--- src/rtl/etcpu_fetch_queue.sv ---
// Instruction-fetch front end: owns the fetch PC, issues credit-limited imem requests and buffers responses for decode.
// Optional ETCPU_FQ_BYPASS_EN forwards a response straight to decode when the queue is empty.
module etcpu_fetch_queue #(
   parameter int                 DAT_W      = 32,
   parameter int                 ADDR_W     = 32,
   parameter int                 DEPTH      = 4,
   parameter logic [ADDR_W-1:0]  RESET_PC   = {ADDR_W{1'b0}},
   parameter int                 INST_BYTES = 4
) (
   input  logic                        clk,
   input  logic                        rst,
   output logic                        imem_req,
   output logic [ADDR_W-1:0]           imem_addr,
   input  logic                        imem_gnt,
   input  logic                        imem_rvalid,
   input  logic [DAT_W-1:0]            imem_rdata,
   output logic                        id_valid,
   output logic [DAT_W-1:0]            id_inst,
   output logic [ADDR_W-1:0]           id_pc,
   input  logic                        id_ready,
   input  logic                        flush,
   input  logic [ADDR_W-1:0]           flush_pc,
   output logic [$clog2(DEPTH+1)-1:0]  fq_level
);

   localparam int                CNT_W    = $clog2(DEPTH + 1);
   localparam int                PTR_W    = $clog2(DEPTH);
   localparam logic [ADDR_W-1:0] PC_INC   = ADDR_W'(INST_BYTES);
   localparam logic [CNT_W:0]    CREDITS  = (CNT_W + 1)'(DEPTH);
   localparam logic [CNT_W-1:0]  CNT_ZERO = {CNT_W{1'b0}};
   localparam logic [CNT_W-1:0]  CNT_ONE  = CNT_W'(1'b1);
   localparam logic [PTR_W-1:0]  PTR_ZERO = {PTR_W{1'b0}};
   localparam logic [PTR_W-1:0]  PTR_ONE  = PTR_W'(1'b1);

   logic [ADDR_W-1:0] fetch_pc_r;
   logic [ADDR_W-1:0] rsp_pc_r;
   logic [CNT_W-1:0]  outstanding_r;
   logic [CNT_W-1:0]  drop_cnt_r;
   logic [CNT_W-1:0]  count_r;
   logic [PTR_W-1:0]  rd_ptr_r;
   logic [PTR_W-1:0]  wr_ptr_r;
   logic [DAT_W-1:0]  inst_mem_r [DEPTH];
   logic [ADDR_W-1:0] pc_mem_r   [DEPTH];

   logic              req_s;
   logic              accept_s;
   logic              rsp_keep_s;
   logic              push_s;
   logic              pop_s;
   logic              fifo_nempty_s;
   logic [CNT_W-1:0]  outstanding_nxt_s;
`ifdef ETCPU_FQ_BYPASS_EN
   logic              bypass_s;
`endif

   // Credit check, handshake qualification and decode-side presentation.
   always_comb begin
      fifo_nempty_s     = !rst && (count_r != CNT_ZERO);
      req_s             = !rst && !flush &&
                          (({1'b0, count_r} + {1'b0, outstanding_r}) < CREDITS);
      accept_s          = req_s && imem_gnt;
      outstanding_nxt_s = outstanding_r + CNT_W'(accept_s) - CNT_W'(imem_rvalid);
      rsp_keep_s        = !rst && !flush && imem_rvalid && (drop_cnt_r == CNT_ZERO);
      pop_s             = fifo_nempty_s && id_ready && !flush;
`ifdef ETCPU_FQ_BYPASS_EN
      bypass_s          = rsp_keep_s && (count_r == CNT_ZERO);
      push_s            = rsp_keep_s && !(bypass_s && id_ready);
      id_valid          = fifo_nempty_s || bypass_s;
      if (bypass_s) begin
         id_inst = imem_rdata;
         id_pc   = rsp_pc_r;
      end else begin
         id_inst = inst_mem_r[rd_ptr_r];
         id_pc   = pc_mem_r[rd_ptr_r];
      end
`else
      push_s            = rsp_keep_s;
      id_valid          = fifo_nempty_s;
      id_inst           = inst_mem_r[rd_ptr_r];
      id_pc             = pc_mem_r[rd_ptr_r];
`endif
   end

   assign imem_req  = req_s;
   assign imem_addr = fetch_pc_r;
   assign fq_level  = count_r;

   // Control state: PCs, credits, drop counter and queue pointers; flush wins over everything but rst.
   always_ff @(posedge clk) begin
      if (rst) begin
         fetch_pc_r    <= RESET_PC;
         rsp_pc_r      <= RESET_PC;
         outstanding_r <= CNT_ZERO;
         drop_cnt_r    <= CNT_ZERO;
         count_r       <= CNT_ZERO;
         rd_ptr_r      <= PTR_ZERO;
         wr_ptr_r      <= PTR_ZERO;
      end else begin
         outstanding_r <= outstanding_nxt_s;
         if (flush) begin
            // Everything still in flight after this cycle belongs to the old path.
            fetch_pc_r <= flush_pc;
            rsp_pc_r   <= flush_pc;
            drop_cnt_r <= outstanding_nxt_s;
            count_r    <= CNT_ZERO;
            rd_ptr_r   <= PTR_ZERO;
            wr_ptr_r   <= PTR_ZERO;
         end else begin
            if (accept_s) begin
               fetch_pc_r <= fetch_pc_r + PC_INC;
            end
            if (imem_rvalid) begin
               if (drop_cnt_r != CNT_ZERO) begin
                  drop_cnt_r <= drop_cnt_r - CNT_ONE;
               end else begin
                  rsp_pc_r <= rsp_pc_r + PC_INC;
               end
            end
            if (push_s) begin
               wr_ptr_r <= wr_ptr_r + PTR_ONE;
            end
            if (pop_s) begin
               rd_ptr_r <= rd_ptr_r + PTR_ONE;
            end
            count_r <= count_r + CNT_W'(push_s) - CNT_W'(pop_s);
         end
      end
   end

   // Queue storage; contents are don't-care while empty, so no reset.
   always_ff @(posedge clk) begin
      if (push_s) begin
         inst_mem_r[wr_ptr_r] <= imem_rdata;
         pc_mem_r[wr_ptr_r]   <= rsp_pc_r;
      end
   end

   etcpu_fetch_queue_chk #(.CNT_W(CNT_W)) u_chk (
      .clk         (clk),
      .rst         (rst),
      .imem_rvalid (imem_rvalid),
      .outstanding (outstanding_r)
   );

endmodule

// A response with nothing outstanding means the memory side broke the protocol.
module etcpu_fetch_queue_chk #(
   parameter int CNT_W = 3
) (
   input  logic             clk,
   input  logic             rst,
   input  logic             imem_rvalid,
   input  logic [CNT_W-1:0] outstanding
);

   a_no_orphan_rsp: assert property (@(posedge clk) disable iff (rst)
      (!imem_rvalid || (outstanding != {CNT_W{1'b0}})));

endmodule

--- config.mk ---
export PLATFORM = asap7
export DESIGN_NAME = etcpu_fetch_queue
export DESIGN_NICKNAME = d
export VERILOG_FILES = /design/src/rtl/etcpu_fetch_queue.sv
export SDC_FILE = /design/constraint.sdc
export NUM_CORES = 1
export LEC_CHECK = 0
export BUFFER_PORTS_ARGS = -buffer_cell BUFx4_ASAP7_75t_R
export CAP_MARGIN = 20
export CORE_ASPECT_RATIO = 0.7
export CORE_MARGIN = 1
export CORE_UTILIZATION = 47
export CORNER = BC
export CTS_BUF_LIST = BUFx4_ASAP7_75t_R BUFx8_ASAP7_75t_R
export CTS_CLUSTER_SIZE = 14
export DETAILED_ROUTE_END_ITERATION = 12
export PLACE_DENSITY = 0.7
export SKIP_LAST_GASP = 1
export SYNTH_ARGS = -nofsm -noshare
export SYNTH_HDL_FRONTEND = slang
export SYNTH_HIERARCHICAL = 1
export SYNTH_MINIMUM_KEEP_SIZE = 0
export SYNTH_SLANG_ARGS = --single-unit
--- constraint.sdc ---
# times in ps, capacitances in fF
create_clock -name clk -period 290 [get_ports clk]
set_clock_uncertainty 20 [all_clocks]
set_input_delay 29 -clock clk [delete_from_list [all_inputs] [get_ports clk]]
set_output_delay 29 -clock clk [all_outputs]
set_load 10 [all_outputs]
# Word-level counts from Yosys, hierarchy flattened
# Memory sizes are Yosys's and may differ from the RTL's. A register that Yosys moved wholly into a read port is not among the register bits.
# Index checks and enable logic that the tools add are counted.
[op_classes]
addsub = 10
magnitude_cmp = 1
n_eq_ne = 1
muxes = 14
n_reduce_logical = 19
[op_table]
columns = ["cell", "count"]
rows = [
  ["$mux 32", 5],
  ["$add 32x3->32 const B", 2],
  ["$mux 3", 3],
  ["$logic_and 1x1->1", 8],
  ["$mux 2", 4],
  ["$add 3x1->3", 2],
  ["$reduce_bool 2->1", 3],
  ["$reduce_bool 3->1", 2],
  ["$sub 3x1->3", 2],
  ["$add 2x1->2 const B", 2],
  ["$add 3x3->4", 1],
  ["$lt 4x3->1 const B", 1],
  ["$reduce_and 2->1", 2],
  ["$logic_not 3->1", 1],
  ["$sub 3x1->3 const B", 1],
  ["$logic_not 1->1", 2],
  ["$mux 1", 2],
  ["$ne 2x2->1 const B", 1],
  ["$reduce_or 2->1", 1],
]
[word_totals]
reg_bits = 77
ram_bits = 256
in_bits = 70
out_inout_bits = 101
word_cells = 54
n_memories = 2
[memory_table]
columns = ["name", "depth", "width", "read_ports", "rd_ports_with_merged_regs", "write_ports", "line_no", "rtl"]
rows = [
  ["inst_mem_r", 4, 32, 1, 1, 1, "42", "logic [DAT_W-1:0] inst_mem_r [DEPTH];"],
  ["pc_mem_r", 4, 32, 1, 1, 1, "43", "logic [ADDR_W-1:0] pc_mem_r [DEPTH];"],
]

# Depth between registers and ports, before layout
[depth]
depth_word = 7
mapped_depth = 10

# Least setup slack after synthesis
# No wires, ideal clock.
[synth_timing]
path_kind = "register -> register"
startpoint = "register count_r[1] (netlist: fq_level[1])"
endpoint = "register drop_cnt_r[2]"
arrival_ps = 252.6
required_ps = 255.8
path_slack_ps = 3.2
stages_incl_launch_ff = 11
n_path_buf = 2
cell_sequence = "DFFHQNx1 > BUFx2 > AO211x2 > AND4x1 > BUFx2 > XNOR2x2 > NOR2x1 > FAx1 > XOR2x2 > XNOR2x2 > OAI22x1"
[synth_via]
elab_chain_cells = 7
[synth_lines]
columns = ["item", "line_no", "rtl"]
rows = [
  ["start: declaration", "39", "logic [CNT_W-1:0] count_r;"],
  ["start signal: assignment", "125", "count_r <= count_r + CNT_W'(push_s) - CNT_W'(pop_s);"],
  ["$add 3x3->4", "60", "(({1'b0, count_r} + {1'b0, outstanding_r}) < CREDITS);"],
  ["$lt 4x3->1", "60", ""],
  ["$logic_and 1x1->1", "59", "req_s = !rst && !flush &&"],
  ["$logic_and 1x1->1", "61", "accept_s = req_s && imem_gnt;"],
  ["$add 3x1->3", "62", "outstanding_nxt_s = outstanding_r + CNT_W'(accept_s) - CNT_W'(imem_rvalid);"],
  ["$sub 3x1->3", "62", ""],
  ["$mux 3", "100", "if (flush) begin"],
  ["end signal: assignment", "104", "drop_cnt_r <= outstanding_nxt_s;"],
  ["end signal: assignment", "114", "drop_cnt_r <= drop_cnt_r - CNT_ONE;"],
  ["end: declaration", "38", "logic [CNT_W-1:0] drop_cnt_r;"],
]
# Every way passes these cells.
# A chain may end at the register's enable or synchronous reset.

==> flow_metrics.tcl <==
set metrics [dict create \
    status "finished, violations left" \
    violations "negative setup slack" \
    setup_viol 23 \
    crit_arrival_ps 245 \
    drt_pass1_iterations 4 \
    fin_area_um2 289 \
    finalNetCount 2368 \
    worstPathRequired_ps 241 \
    timing.final.crit_share 1.01 \
    wl_per_cell_um 2.20 \
    grt_pass1_vias 17000 \
    rsz0062_at_grt "true" \
    slew_headroom 0.638 \
    drc 0 \
    reg2regPathDepth 7 \
    clockPowerShare 0.216 \
    ys_warn_count 32 \
    clock_latency_ps 63 \
    routed_wl_mm 5.47 \
    clkTransAtPathRegs_ps 12 \
    path_max_fanout 8 \
    num_antenna_cells 0 \
    power_mw 6.64 \
    layout-drive-gt1-share 0.406 \
    whs_path_depth 5 \
    async_flop_share 0 \
    dp_hpwl_mm 3.49 \
    ys_seq_elements 333 \
    dr_wl_m4_um 539 \
    crit_path_end_kind "output port" \
    placed_cell_area_um2 256 \
    synthFlopType "DFFHQNx1" \
    maxCapViolCount 0 \
    drt_iter0_drc 399 \
    crit_type "reg -> out" \
    synth_area_per_cell_um2 0.124 \
    clock_path_buffers 3 \
    finalHoldViolations 0 \
    timing.final.crit_period_ps 294 \
    numPortBuffers 170 \
    overflow 0 \
    post-place-ws_ps 27.3 \
    startpoint_type "flip-flop" \
    combPwrFrac 0.392 \
    gp_congestion 0.574 \
    max_freq_mhz 3400 \
    grt_pass1_wl_mm 8.53 \
    tritoncts "built" \
    layout_commonest_cell "DFFHQNx1" \
    yosysTopAreaCell "DFFHQNx1" \
    synth_nets 1982 \
    design.core.area_um2 499 \
    vdd_drop_max_uv 10400 \
    p_sw_mw 2.20 \
    start_util 0.475 \
    cts_made_buffers 38 \
    vias 18200 \
    synth_area_um2 237 \
    dp_cells 2174 \
    die_h_um 20.8 \
    numClockSinks 333 \
    p_leak_nw 203 \
    tightest_slew_ps 116 \
    synthTopCellsByArea "DFFHQNx1 41%, AO21x1 10%, NAND2x1 6.7%" \
    fin_cells 2492 \
    min_path_type "in -> reg" \
    wl_m2_mm 2.20 \
    slew_viol_final 0 \
    die_x_um 28.8 \
    ys_seq_area_frac 0.410 \
    ios 171 \
    finish.utilization 0.579 \
    wl_m3_mm 2.52 \
    grt_max_degree 66 \
    p_int_mw 4.43 \
    switching_share 0.332 \
    pwr-share-seq 0.393 \
    final.setup.tns_ps -51.4 \
    layout_common_cells "332 x DFFHQNx1, 266 x AO21x1, 240 x BUFx2" \
    rows 69 \
    yosysTopAreaCellShare 0.410 \
    gr-usage-all-layers 0.108 \
    die-area_um2 600 \
    ant_nets 0 \
    cts_root_buf "BUFx8" \
    fin_ws_ps -4.11 \
    ys_types 34 \
    via_per_inst 7.31 \
    areaGrowthSynthToFinish_pct 21.9 \
    whs_ps 3.57 \
    synthCells 1910 \
    htreeDepth 2 \
    p_per_area_nw_per_um2 23000 \
]
-- final cells by class --
type	count	area [µm²]
fillers	2506	210
multi-input cells	1227	120
flip-flops and latches	333	97.1
repair buffers	504	48.6
clock buffers	60	9.33
inverters	192	8.40
well taps	173	5.04
clock inverters	3	0.190
-- logic make-up after synthesis --
logic type      count (synthesis)  synth area share
compound gates                577             0.248
buf+inv                       350            0.0855
simple gates                  617             0.234
flops                         333             0.410
fa+ha+maj                       2           0.00172
xor+xnor                       31            0.0210
-- worst max-delay path, stage by stage, from the launching register on --
cell      delay (ps)
DFFHQNx3          51
BUFx12f           17
BUFx12f           17
BUFx12f           17
NAND2x1            6
OA211x2           25
AO21x1            19
BUFx6f            18
-- synth_stat cells, types with 3 or more instances --
cell	count
DFFHQNx1	333
AO21x1	270
INVx1	192
NAND2x1	182
NOR2x1	168
BUFx2	142
AND2x2	122
OA21x2	116
OA211x2	74
AOI21x1	56
OR3x1	46
AND3x1	27
OR4x1	24
XNOR2x2	21
AO32x1	20
BUFx3	14
AO22x1	12
OAI21x1	12
AND4x1	11
AND5x1	11
OR2x2	11
XOR2x2	10
OR5x1	9
AO221x1	5
AOI211x1	5
NOR3x1	5
OAI22x1	3
-- flip-flops by register name, summed over array words and instances, names as in the netlist, named ones only --
name           flops
imem_addr         31
wr_ptr_r           2
inst_mem_r       128
pc_mem_r         128
rsp_pc_r          31
outstanding_r      3
rd_ptr_r           2
fq_level           3
drop_cnt_r         3
-- layer usage --
layer | global-route usage | up-vias | share of wire
M3 | 0.210 | 1084 | 0.46
M2 | 0.267 | 9811 | 0.40
M1 | - | 7105 | -
M5 | 0.0252 | 0 | 0.038
M4 | 0.0254 | 213 | 0.099
M6 | 0 | 0 | 0
M7 | 0 | - | 0
-- worst paths after layout --
path / startpoint / endpoint / slack [ps]
min reg2reg: pc_mem_r[2][18]$_DFFE_PP_ / pc_mem_r[2][18]$_DFFE_PP_ / 18
max reg2reg: drop_cnt_r[0]$_SDFFE_PP0P_ / inst_mem_r[1][26]$_DFFE_PP_ / 16
min: flush_pc[18] / rsp_pc_r[18]$_SDFFE_PP0P_ / 4
max: flip-flop / id_inst[27] / -4
-- power groups by stage --
stage | combinational, mW | sequential (mW) | clock, mW
floorplan | 1.82 | 2.63 | 0
global placement | 2.34 | 2.65 | 0
detailed placement | 2.35 | 2.66 | 0
CTS | 2.53 | 2.60 | 1.44
global route | 2.69 | 2.62 | 1.49
finish | 2.60 | 2.60 | 1.43
-- timing repair --
item                       4_1_cts  5_1_grt
cloned                           4        6
gates resized for setup         84       72
setup buffers                    5        0
hold buffers                   239        1
setup endpoints to repair       61       58
pin swaps                        2       19
hold endpoints to repair       196        1
(Power assumes the default switching activity.)
